`config.mk`:
```
export PLATFORM = asap7
export DESIGN_NAME = pulse_generator
export DESIGN_NICKNAME = d
export VERILOG_FILES = /design/src/rtl/pulse_gen_pkg.sv /design/src/rtl/pg_duty_mult.sv /design/src/rtl/pulse_generator.sv
export SDC_FILE = /design/constraint.sdc
export NUM_CORES = 1
export LEC_CHECK = 0
export ABC_AREA = 1
export BUFFER_PORTS_ARGS = -buffer_cell BUFx4_ASAP7_75t_R
export CAP_MARGIN = 5
export CELL_PAD_IN_SITES_DETAIL_PLACEMENT = 0
export CELL_PAD_IN_SITES_GLOBAL_PLACEMENT = 2
export CORE_UTILIZATION = 38
export CORNER = TC
export DETAILED_ROUTE_END_ITERATION = 7
export GPL_ROUTABILITY_DRIVEN = 1
export GPL_TIMING_DRIVEN = 0
export MAX_ROUTING_LAYER = M5
export PLACE_DENSITY = 0.77
export SLEW_MARGIN = 40
export SYNTH_ARGS = -nofsm -noshare
export SYNTH_HDL_FRONTEND = slang
export SYNTH_HIERARCHICAL = 1
export SYNTH_MINIMUM_KEEP_SIZE = 0
export SYNTH_SLANG_ARGS = --single-unit
```
`constraint.sdc`:
```
# times in ps, capacitances in fF
create_clock -name clk_fs -period 605 [get_ports clk_fs]
set_input_delay 30.25 -clock clk_fs [delete_from_list [all_inputs] [get_ports clk_fs]]
set_output_delay 30.25 -clock clk_fs [all_outputs]
set_load 2 [all_outputs]
```
`src/rtl/pulse_gen_pkg.sv`:
```
// Shared defaults and types for the pulse generator and its duty multiplier.
package pulse_gen_pkg;

  localparam int PG_CNT_W      = 32;
  localparam int PG_DUTY_W     = 8;
  localparam int PG_MIN_PERIOD = 2;

  typedef enum logic [1:0] {
    IDLE  = 2'd0,
    CALC1 = 2'd1,
    CALC2 = 2'd2,
    PEND  = 2'd3
  } pg_state_e;

  // One complete waveform setting: period and high time, both in clk_fs cycles.
  typedef struct packed {
    logic [PG_CNT_W-1:0] period;
    logic [PG_CNT_W-1:0] high;
  } pg_cfg_t;

endpackage

```
`src/rtl/pg_duty_mult.sv`:
```
// Two-stage registered high = (period * duty) >> DUTY_W, kept apart so it can map onto a DSP block.
module pg_duty_mult
  import pulse_gen_pkg::*;
#(
  parameter int CNT_W  = PG_CNT_W,
  parameter int DUTY_W = PG_DUTY_W
) (
  input  logic              clk_fs,
  input  logic              rst,
  input  logic [CNT_W-1:0]  period,
  input  logic [DUTY_W-1:0] duty,
  output logic [CNT_W-1:0]  high
);

  localparam int PROD_W = CNT_W + DUTY_W;

  logic [PROD_W-1:0] prod_q;
  logic [CNT_W-1:0]  high_q;

  // Full-width product so large periods never overflow before the shift.
  always_ff @(posedge clk_fs or posedge rst) begin
    if (rst) begin
      prod_q <= '0;
      high_q <= '0;
    end else begin
      prod_q <= {{DUTY_W{1'b0}}, period} * {{CNT_W{1'b0}}, duty};
      high_q <= prod_q[PROD_W-1:DUTY_W];
    end
  end

  assign high = high_q;

endmodule

```
`src/rtl/pulse_generator.sv`:
```
// Programmable rectangular-wave source: period in clk_fs cycles, duty as a fraction of 2^DUTY_W,
// new settings accepted by handshake and switched in only at a period boundary.
module pulse_generator
  import pulse_gen_pkg::*;
#(
  parameter int CLK_FS     = 50_000_000,
  parameter int CNT_W      = PG_CNT_W,
  parameter int DUTY_W     = PG_DUTY_W,
  parameter int MIN_PERIOD = PG_MIN_PERIOD
) (
  input  logic              clk_fs,
  input  logic              rst,
  input  logic              en,
  input  logic              cfg_valid,
  output logic              cfg_ready,
  input  logic [CNT_W-1:0]  cfg_period,
  input  logic [DUTY_W-1:0] cfg_duty,
  output logic              sig_out,
  output logic              period_start,
  output logic              cfg_err,
  output logic [CNT_W-1:0]  active_period,
  output logic [CNT_W-1:0]  active_high
);

  // CLK_FS only documents the reference rate; a non-positive value is a wiring mistake.
  if (CLK_FS <= 0) begin : g_bad_clk_fs
  end

  // Handshake: a request transfers in the cycle where cfg_valid and cfg_ready are both 1;
  // the requester holds cfg_valid and its data stable until then, cfg_ready never depends on cfg_valid.

  pg_state_e         state;
  logic [CNT_W-1:0]  pend_period;
  logic [DUTY_W-1:0] pend_duty;
  logic [CNT_W-1:0]  pend_high;
  logic [CNT_W-1:0]  mult_high;
  logic [CNT_W-1:0]  cnt;

  logic accept;
  logic cfg_bad;
  logic running;
  logic wrap;
  logic apply;

  assign cfg_ready = (state == IDLE);
  assign accept    = cfg_valid && cfg_ready;
  assign cfg_bad   = (cfg_period < CNT_W'(MIN_PERIOD));
  assign running   = en && (active_period != '0);
  assign wrap      = running && (cnt == active_period - CNT_W'(1));
  assign apply     = (state == PEND) && (wrap || !running);

  // The multiplier samples the raw request, so its result lines up with CALC2.
  pg_duty_mult #(
    .CNT_W  (CNT_W),
    .DUTY_W (DUTY_W)
  ) u_duty_mult (
    .clk_fs (clk_fs),
    .rst    (rst),
    .period (cfg_period),
    .duty   (cfg_duty),
    .high   (mult_high)
  );

  always_ff @(posedge clk_fs or posedge rst) begin
    if (rst) begin
      state         <= IDLE;
      pend_period   <= '0;
      pend_duty     <= '0;
      pend_high     <= '0;
      cfg_err       <= 1'b0;
      active_period <= '0;
      active_high   <= '0;
    end else begin
      cfg_err <= accept && cfg_bad;
      case (state)
        IDLE: begin
          if (accept && !cfg_bad) begin
            pend_period <= cfg_period;
            pend_duty   <= cfg_duty;
            state       <= CALC1;
          end
        end
        CALC1: state <= CALC2;
        CALC2: begin
          // A nonzero duty must never collapse to a flat line.
          pend_high <= ((pend_duty != '0) && (mult_high == '0)) ? CNT_W'(1) : mult_high;
          state     <= PEND;
        end
        PEND: begin
          if (apply) begin
            active_period <= pend_period;
            active_high   <= pend_high;
            state         <= IDLE;
          end
        end
        default: state <= IDLE;
      endcase
    end
  end

  // Outputs describe the cnt value held before each edge, so the first
  // registered cycle after a wrap or an en rise shows cnt == 0.
  always_ff @(posedge clk_fs or posedge rst) begin
    if (rst) begin
      cnt          <= '0;
      sig_out      <= 1'b0;
      period_start <= 1'b0;
    end else if (running) begin
      cnt          <= wrap ? '0 : cnt + CNT_W'(1);
      sig_out      <= (cnt < active_high);
      period_start <= (cnt == '0);
    end else begin
      cnt          <= '0;
      sig_out      <= 1'b0;
      period_start <= 1'b0;
    end
  end

endmodule

```
==> impl_metrics.tcl, run 1 <==
set metrics [dict create \
    outcome "finished clean" \
    diodes 0 \
    layout.nets 3250 \
    die_y_um 30.9 \
    grt_usage_pct 12.4 \
    synth_most_common_cell "INVx1" \
    swShare_pct 43.9 \
    first_global_vias 20400 \
    crit_type "primary input to flop" \
    fill_cells 4463 \
    slew_headroom_pct 53.8 \
    routed_wl_um 7500 \
    numPortBuffers 111 \
    yosysSeqAreaShare_pct 28.3 \
    fmax_mhz 1710 \
    synth_ff_type "DFFASRHQNx1" \
    antenna_left 0 \
    timing_hold_violations_final 0 \
    p_sw_mw 1.73 \
    cp.arrival_ps 647 \
    place_ws_ps -111 \
    finalSetupViolCount 0 \
    drive_gt1_share_pct 28.9 \
    cp-end-kind "flop" \
    clkLatencyLatePin_ps 86 \
    intPower_mw 2.20 \
    wl_m2_um 2960 \
    fin_crit_ps 584 \
    hold_slack_ps 6.26 \
    m4_length_um 373 \
    num_vias 21100 \
    ir_worst_vdd_v 0.00327 \
    hp-class "primary input to flop" \
    required_ps 669 \
    cts_tree "built" \
    top_level_ports 112 \
    synth_top_area_share_pct 28.3 \
    synthArstFlopShare_pct 100 \
    drtPass1Iterations 4 \
    place_hpwl_um 6370 \
    cts_buffer_depth 3 \
    synth_area_um2 318 \
    ys_seq_elements 237 \
    fin_crit_sh_pct 96.5 \
    postSynthAreaPerCell_um2 0.124 \
    p_leak_nw 245 \
    layout_setup_ws_ps 21.4 \
    power_frac_seq_pct 22.6 \
    clkPwrFrac_pct 9.5 \
    drt_first_iter_violations 299 \
    worstSetupStartpointType "primary input" \
    synth_top_cell_by_area "DFFASRHQNx1" \
    core-area_um2 825 \
    area.growth.synth_to_final_pct 14.7 \
    clkSinkCount 237 \
    drt-wirelength-per-cell_um 2.27 \
    dieArea_um2 955 \
    die_w_um 30.9 \
    fp-row-count 106 \
    critPathMaxFanout 10 \
    combPwrFrac_pct 67.9 \
    yosysWarnings 33 \
    grt_pass1_wl_um 11500 \
    ys_types 47 \
    synthCells 2556 \
    drv_cap 0 \
    grt_max_degree 36 \
    synthTopCellsByCount "INVx1, AND2x2, DFFASRHQNx1" \
    clk_pin_slew_ps 15 \
    overflow 0 \
    dr_wl_m3_um 4030 \
    cts-root-buf "BUFx8" \
    routabilityCongestion 0.679 \
    htree_levels 1 \
    cts_buffers 16 \
    power.density_nw_per_um2 10800 \
    drv_slew 0 \
    via_per_inst 6.37 \
    synth_area_leaders "DFFASRHQNx1, FAx1, AND2x2, INVx1, NOR2x1" \
    start_util_pct 38.5 \
    max_slew.worst_pin.slew_ps 148 \
    clock_skew_ps 8.93 \
    drc 0 \
    finalSetupTns_ps 0 \
]
[layout make-up]
type	count	area, µm²	share of cell area [%]
plain buffers	102	10.1	2.79
clock buffers	21	5.74	1.58
clock inverters	5	0.714	0.196
inverters	591	26.0	7.13
multi-input cells	1622	192	52.7
flip-flops and latches	237	89.8	24.7
well taps	266	7.76	2.13
tie cells	237	10.4	2.85
repair buffers	225	21.7	5.96
[path summary, 6_finish.rpt]
kind                                        start                      to  slack (ps)  cells after the start
setup / recovery                      cfg_duty[2]  u_duty_mult/prod_q[37]          21                     21
hold / removal                     cfg_period[16]         pend_period[16]           6                      3
setup reg to reg                 active_period[1]         active_high[26]         102                     15
hold reg to reg            u_duty_mult/prod_q[16]     u_duty_mult/high[8]          39                      1
max in group asynchronous                     rst            pend_duty[4]         458                      7
min in group asynchronous                     rst           pend_high[28]          19                      5
[timing repair]
action / in CTS / in global routing
hold endpoints to repair: 118 / 0
hold buffers: 76 / 0
pin swaps: 7 / 32
gates resized for setup: 3 / 13
setup buffers: 8 / 23
endpoints found under the setup margin: 13 / 18
[sequential cells by signal (all words and copies together) (netlist names)]
| register | flops |
|---|---|
| cnt | 32 |
| u_duty_mult/high | 32 |
| cfg_err | 1 |
| pend_high | 32 |
| sig_out | 1 |
| period_start | 1 |
| pend_period | 32 |
| state | 2 |
| active_high | 32 |
| u_duty_mult/prod_q | 32 |
| active_period | 32 |
| pend_duty | 8 |
[worst max-delay path, cell delays in order]
cell and delay (ps):
BUFx4 23, BUFx2 29, BUFx3 32, AND2x2 30, FAx1 41, INVx1 20
FAx1 44, INVx1 20, FAx1 40, INVx1 19, FAx1 53, BUFx3 25
XOR2x2 32, AO21x1 36, NOR2x1 14, INVx1 11, AOI21x1 22, NOR3x1 32
OAI21x1 34, OAI21x1 16, XOR2x2 35
[power by group through the flow]
stage	Combinational (mW)	Clock, mW	Sequential, mW
2_1_floorplan	2.20	0	0.880
3_3_place_gp	2.57	0	0.903
3_5_place_dp	2.59	0	0.901
4_1_cts	2.62	0.381	0.891
5_1_grt	2.81	0.395	0.900
6_report	2.67	0.374	0.888
[routing by layer]
layer / track usage, % / part of all wire (%) / vias to the layer above
M7: - / 0 / -
M6: - / 0 / 0
M5: 1.23 / 1.8 / 0
M4: 1.13 / 5.0 / 94
M3: 21.5 / 54 / 795
M2: 22.1 / 39 / 12200
M1: - / - / 7974
[metrics by stage]
| stage | utilization, % | power (mW) | area (µm²) | std cells |
|---|---|---|---|---|
| after floorplan | - | 3.08 | 328 | 2791 |
| after global placement | 42.0 | 3.47 | 347 | 3168 |
| after detailed placement | 42.3 | 3.49 | 349 | 3175 |
| after CTS | 43.8 | 3.90 | 362 | 3284 |
| after global routing | 44.1 | 4.10 | 364 | 3306 |
| final | 44.1 | 3.93 | 364 | 3306 |
[cell families (layout without fill, tap and decap cells)]
| group | count (synthesis) | count (layout) | share of synthesized area (%) |
|---|---|---|---|
| adders and majority gates | 178 | 178 | 11.3 |
| buffers and inverters | 695 | 944 | 11.3 |
| AOI/OAI and AO/OA | 333 | 333 | 11.1 |
| DFF | 237 | 237 | 28.3 |
| xor gates and xnor gates | 150 | 150 | 7.61 |
| other | 2 | 237 | 0.0275 |
| and+or+nand+nor | 961 | 961 | 30.3 |
[placed cells by master (no fill, tap or decap), drive strengths merged, types with 4 or more instances in the layout]
| cell type | instances |
|---|---|
| INV | 595 |
| BUF | 348 |
| AND2 | 302 |
| NOR2 | 243 |
| DFFASRHQN | 237 |
| TIEHI | 237 |
| NAND2 | 184 |
| FA | 174 |
| AO21 | 143 |
| XOR2 | 116 |
| AOI21 | 110 |
| NOR3 | 79 |
| AND3 | 74 |
| OAI21 | 37 |
| XNOR2 | 34 |
| NAND3 | 19 |
| AND4 | 17 |
| OA21 | 15 |
| OR4 | 12 |
| OR3 | 11 |
| OR5 | 8 |
| AND5 | 7 |
| AOI22 | 7 |
| OR2 | 5 |
| OA211 | 4 |
| MAJ | 4 |
(Power assumes the default switching activity.)
==> run 2, diff against run 1 <==
--- a/config.mk
+++ b/config.mk
@@ -10,13 +10,13 @@
 export CAP_MARGIN = 5
 export CELL_PAD_IN_SITES_DETAIL_PLACEMENT = 0
 export CELL_PAD_IN_SITES_GLOBAL_PLACEMENT = 2
-export CORE_UTILIZATION = 38
+export CORE_UTILIZATION = 45
 export CORNER = TC
 export DETAILED_ROUTE_END_ITERATION = 7
 export GPL_ROUTABILITY_DRIVEN = 1
 export GPL_TIMING_DRIVEN = 0
 export MAX_ROUTING_LAYER = M5
-export PLACE_DENSITY = 0.77
+export PLACE_DENSITY = 0.86
 export SLEW_MARGIN = 40
 export SYNTH_ARGS = -nofsm -noshare
 export SYNTH_HDL_FRONTEND = slang
==> constraint.sdc (replaced) <==
# times in ps, capacitances in fF
create_clock -name clk_fs -period 720 [get_ports clk_fs]
set_input_delay 36 -clock clk_fs [delete_from_list [all_inputs] [get_ports clk_fs]]
set_output_delay 36 -clock clk_fs [all_outputs]
set_load 2 [all_outputs]
==> impl_metrics.tcl, run 2 (synthesis results as in run 1) <==
set metrics [dict create \
    clkPwrFrac_pct 9.7 \
    worstReg2RegEnd "active_high[27]" \
    postCtsSetupRepairBufs 0 \
    postLayoutCoreUtil_pct 51.2 \
    final_common_cell "INVx1" \
    antenna_left 0 \
    combPwrFrac_pct 67.1 \
    grt_pass1_wl_um 11200 \
    die_y_um 28.6 \
    cts-root-buf "BUFx8" \
    cts_buffers 16 \
    clock_skew_ps 12.5 \
    rsz0062_at_grt "false" \
    clk_pin_slew_ps 17 \
    power_frac_seq_pct 23.1 \
    reg2reg_setup_slack_ps 231 \
    r2r_cells 15 \
    worstSetupStartpointType "primary input" \
    via_per_inst 6.45 \
    layout_setup_ws_ps 58.7 \
    drive_gt1_share_pct 27.8 \
    max_slew.worst_pin.slew_ps 143 \
    fin_crit_ps 661 \
    final_cell_mix "INVx1, AND2x2, DFFASRHQNx1, TIEHIx1, NOR2x1" \
    area.growth.synth_to_final_pct 13.2 \
    swShare_pct 44.6 \
    core-area_um2 702 \
    num_vias 20900 \
    critPathMaxFanout 10 \
    routabilityCongestion 0.644 \
    drt_first_iter_violations 371 \
    finalSetupViolCount 0 \
    clkLatencyLatePin_ps 89 \
    timing_hold_violations_final 0 \
    fmax_mhz 1510 \
    slew_headroom_pct 55.4 \
    cp-end-kind "flop" \
    cts_buffer_depth 3 \
    p_sw_mw 1.44 \
    finalSetupTns_ps 0 \
    drtPass1Iterations 4 \
    htree_levels 1 \
    hold_buffers 57 \
    cts_tree "built" \
    place_ws_ps -1.40 \
    drv_cap 0 \
    cts.repair.resized 0 \
    numPortBuffers 111 \
    crit_type "primary input to flop" \
    drt-wirelength-per-cell_um 2.18 \
    diodes 0 \
    post_dp_cell_area_um2 349 \
    cp.arrival_ps 726 \
    fin_crit_sh_pct 91.9 \
    drv_slew 0 \
    overflow 0 \
    p_leak_nw 240 \
    start_util_pct 45.3 \
    layout.nets 3203 \
    stdcell_area_um2 359 \
    clkSinkCount 237 \
    first_global_vias 20400 \
    outcome "finished clean" \
    place_hpwl_um 6090 \
    intPower_mw 1.79 \
    required_ps 785 \
    die_w_um 28.6 \
    fp-row-count 98 \
    ir_worst_vdd_v 0.00380 \
    drc 0 \
    power.density_nw_per_um2 8960 \
    routed_wl_um 7080 \
    rr_startpoint "active_period[1]" \
    top_level_ports 112 \
    grt_usage_pct 13.9 \
    hp-class "primary input to asynchronous set/reset pin" \
    dieArea_um2 816 \
    grt_max_degree 37 \
]
run 2: cell types whose count changed in the layout (fill, tap and decap cells not counted), moves of 2 or more:
cell	delta
NAND2x2	-2
BUFx3	-34
BUFx6f	-3
NAND2x1	+2
BUFx2	-7
run 2: power by group through the flow:
stage | clock, mW | combinational, mW | sequential [mW]
floorplan | 0 | 1.85 | 0.740
global placement | 0 | 2.15 | 0.756
detailed placement | 0 | 2.17 | 0.755
CTS | 0.319 | 2.18 | 0.746
global route | 0.329 | 2.28 | 0.755
finish | 0.314 | 2.16 | 0.745
run 2: layout make-up:
cell class / instances / area (µm²)
fill: 3966 / 342
inverter: 591 / 26.0
sequential: 237 / 89.8
buffer: 104 / 9.99
tie: 237 / 10.4
timing repair buffer: 176 / 17.7
tap: 246 / 7.17
clock buffer: 22 / 5.69
multi-input combinational: 1622 / 192
clock inverter: 5 / 0.816
run 2: critical path, cell delays in order:
cell	delay, ps
BUFx2	16
BUFx4	33
BUFx2	37
BUFx2	45
NAND2x1	29
FAx1	75
FAx1	58
INVx1	22
FAx1	46
INVx1	21
FAx1	72
XOR2x2	53
AND2x2	25
AND2x2	25
AOI21x1	17
OR4x1	34
OA211x2	37
OAI21x1	11
XOR2x2	24
run 2: worst max path at each step:
stage	from	end	slack (ps)	cells after the start
after floorplan	cfg_duty[7]	u_duty_mult/prod_q[36]	111	17
after global placement	cfg_duty[6]	u_duty_mult/prod_q[36]	2	18
after detailed placement	cfg_duty[6]	u_duty_mult/prod_q[36]	-1	18
after CTS	cfg_duty[6]	u_duty_mult/prod_q[36]	69	19
after global routing	cfg_duty[6]	u_duty_mult/prod_q[36]	36	19
final	cfg_duty[6]	u_duty_mult/prod_q[36]	59	19
run 2: per-stage QoR:
step	std cells	total power [mW]	hold WS, ps
after floorplan	2791	2.59	38.3
after global placement	3148	2.91	46.8
after detailed placement	3155	2.93	47.0
after CTS	3239	3.24	0.182
after global routing	3240	3.36	2.01
final	3240	3.22	2.90
run 2: metal layers:
layer	vias to the layer above	track usage (%)	wire, µm
M7	-	-	0
M6	0	-	0
M5	0	1.40	120
M4	91	1.06	359
M3	762	24.5	3900
M2	12100	24.3	2700
M1	7883	-	-
==> run 3, diff against run 2 <==
--- a/config.mk
+++ b/config.mk
@@ -10,13 +10,13 @@
 export CAP_MARGIN = 5
 export CELL_PAD_IN_SITES_DETAIL_PLACEMENT = 0
 export CELL_PAD_IN_SITES_GLOBAL_PLACEMENT = 2
-export CORE_UTILIZATION = 45
+export CORE_UTILIZATION = 42
 export CORNER = TC
 export DETAILED_ROUTE_END_ITERATION = 7
 export GPL_ROUTABILITY_DRIVEN = 1
 export GPL_TIMING_DRIVEN = 0
 export MAX_ROUTING_LAYER = M5
-export PLACE_DENSITY = 0.86
+export PLACE_DENSITY = 0.81
 export SLEW_MARGIN = 40
 export SYNTH_ARGS = -nofsm -noshare
 export SYNTH_HDL_FRONTEND = slang
==> constraint.sdc (replaced) <==
# times in ps, capacitances in fF
create_clock -name clk_fs -period 630 [get_ports clk_fs]
set_input_delay 31.5 -clock clk_fs [delete_from_list [all_inputs] [get_ports clk_fs]]
set_output_delay 31.5 -clock clk_fs [all_outputs]
set_load 2 [all_outputs]
==> impl_metrics.tcl, run 3 (synthesis results as in run 1) <==
set metrics [dict create \
    outcome "finished clean" \
    post_dp_cell_area_um2 349 \
    area.growth.synth_to_final_pct 14.3 \
    fin_crit_ps 607 \
    grtUsagem2_pct 23.9 \
    fin_crit_sh_pct 96.4 \
    cts_buffer_depth 3 \
    cp.arrival_ps 672 \
    clock_skew_ps 8.81 \
    slew_headroom_pct 54.0 \
    drtPass1Iterations 4 \
    worstReg2RegEnd "active_high[26]" \
    required_ps 694 \
    routed_wl_um 7410 \
    drc 0 \
    finalSetupViolCount 0 \
    overflow 0 \
    start_util_pct 42.5 \
    critPathLaunch "cfg_duty[7]" \
    postLayoutCoreUtil_pct 48.5 \
    worstSetupStartpointType "primary input" \
    drive_gt1_share_pct 28.6 \
    cts_buffers 16 \
    numPortBuffers 111 \
    grt_usage_pct 13.6 \
    ir_worst_vdd_v 0.00412 \
    diodes 0 \
    grt_use_m4_pct 1.12 \
    busiest_layer "M3" \
    reg2reg_setup_slack_ps 132 \
    power.density_nw_per_um2 10300 \
    final_cell_mix "INVx1, AND2x2, DFFASRHQNx1, TIEHIx1, NOR2x1" \
    cts_tree "built" \
    hp-class "primary input to flop" \
    num_vias 21100 \
    fp-row-count 101 \
    cts-root-buf "BUFx8" \
    layout_setup_ws_ps 22.8 \
    fill_cells 4268 \
    cp-end-kind "flop" \
    place_ws_ps -87.4 \
    clkSinkCount 237 \
    critPathMaxFanout 10 \
    stdcell_area_um2 363 \
    drt_first_iter_violations 375 \
    via_per_inst 6.42 \
    max_slew.worst_pin.slew_ps 147 \
    antenna_left 0 \
    routabilityCongestion 0.645 \
    timing_hold_violations_final 0 \
    drt-wirelength-per-cell_um 2.26 \
    gr-usage-m3_pct 24.1 \
    core-area_um2 748 \
    fmax_mhz 1650 \
    first_global_vias 20400 \
    clk_pin_slew_ps 18 \
    place_hpwl_um 6260 \
    rr_startpoint "active_period[1]" \
    clkLatencyLatePin_ps 87 \
    htree_levels 1 \
    endpoint "u_duty_mult/prod_q[36]" \
    grt_max_degree 37 \
    die_w_um 29.5 \
    top_level_ports 112 \
    drv_slew 0 \
    dieArea_um2 870 \
    drv_cap 0 \
    grt_pass1_wl_um 11500 \
    die_y_um 29.5 \
    final_common_cell "INVx1" \
    layout.nets 3237 \
    crit_type "primary input to flop" \
    p_leak_nw 243 \
    r2r_cells 15 \
]
[run 3: cell types whose count changed in the layout (fill, tap and decap cells not counted), sizes merged]
cell and delta:
BUF +34, CKINVDC +1
[run 3: what timing repair did]
action | 4_1_cts | 5_1_grt
setup buffers | 0 | 15
hold buffers | 77 | 0
setup endpoints to repair | 0 | 15
resized for setup | 0 | 4
endpoints found under the hold margin | 127 | 0
[run 3: stage by stage]
| stage | hold slack (ps) | power (mW) | TNS [ps] | std cells |
|---|---|---|---|---|
| global route | 3.49 | 3.91 | -0.674 | 3282 |
| finish | 6.36 | 3.75 | 0 | 3282 |
| detailed placement | 47.1 | 3.35 | -1614 | 3162 |
| global placement | 46.8 | 3.33 | -8695 | 3155 |
| CTS | 0.330 | 3.73 | 0 | 3267 |
| floorplan | 33.8 | 2.96 | 0 | 2791 |
[run 3: layout make-up]
| type | count | area (µm²) | area share, % |
|---|---|---|---|
| clock inverter | 6 | 1.11 | 0.305 |
| tie | 237 | 10.4 | 2.86 |
| multi-input combinational | 1622 | 192 | 52.9 |
| sequential | 237 | 89.8 | 24.8 |
| tap | 253 | 7.38 | 2.03 |
| buffer | 104 | 10.1 | 2.77 |
| timing repair buffer | 210 | 20.5 | 5.65 |
| inverter | 591 | 26.0 | 7.15 |
| clock buffer | 22 | 5.85 | 1.61 |
[run 3: critical path: stages]
cell and delay, ps:
BUFx4 29, BUFx2 36, BUFx3 38, NAND2x1 26, FAx1 68, FAx1 53, INVx1 22, FAx1 42
INVx1 19, FAx1 63, BUFx3 25, XOR2x2 38, AND2x2 26, AO21x1 25, AOI21x1 16, OR4x1 34
OA211x2 37, OAI21x1 11, XOR2x2 24
[run 3: layer usage]
layer  wire, µm  up-vias
M1            -     7951
M2         2830    12300
M3         4080      786
M4          387       89
M5          116        0
M6            0        0
M7            0        -
[run 3: where the power goes]
part	internal (mW)	switching (mW)	total (mW)	leakage, nW
Clock	0.201	0.171	0.371	9.94
Sequential	0.731	0.121	0.851	41.1
Combinational	1.15	1.37	2.53	192
[run 3: how the worst min path moves through the flow]
stage                           start                   end  slack, ps  cells after the start
6_report                  cfg_duty[2]          pend_duty[2]          6                      4
5_1_grt                cfg_period[23]       pend_period[23]          3                      3
4_1_cts                cfg_period[26]       pend_period[26]        0.3                      3
3_5_place_dp   u_duty_mult/prod_q[18]  u_duty_mult/high[10]         47                      1
3_3_place_gp   u_duty_mult/prod_q[39]  u_duty_mult/high[31]         47                      1
2_1_floorplan               cfg_valid               cfg_err         34                      1
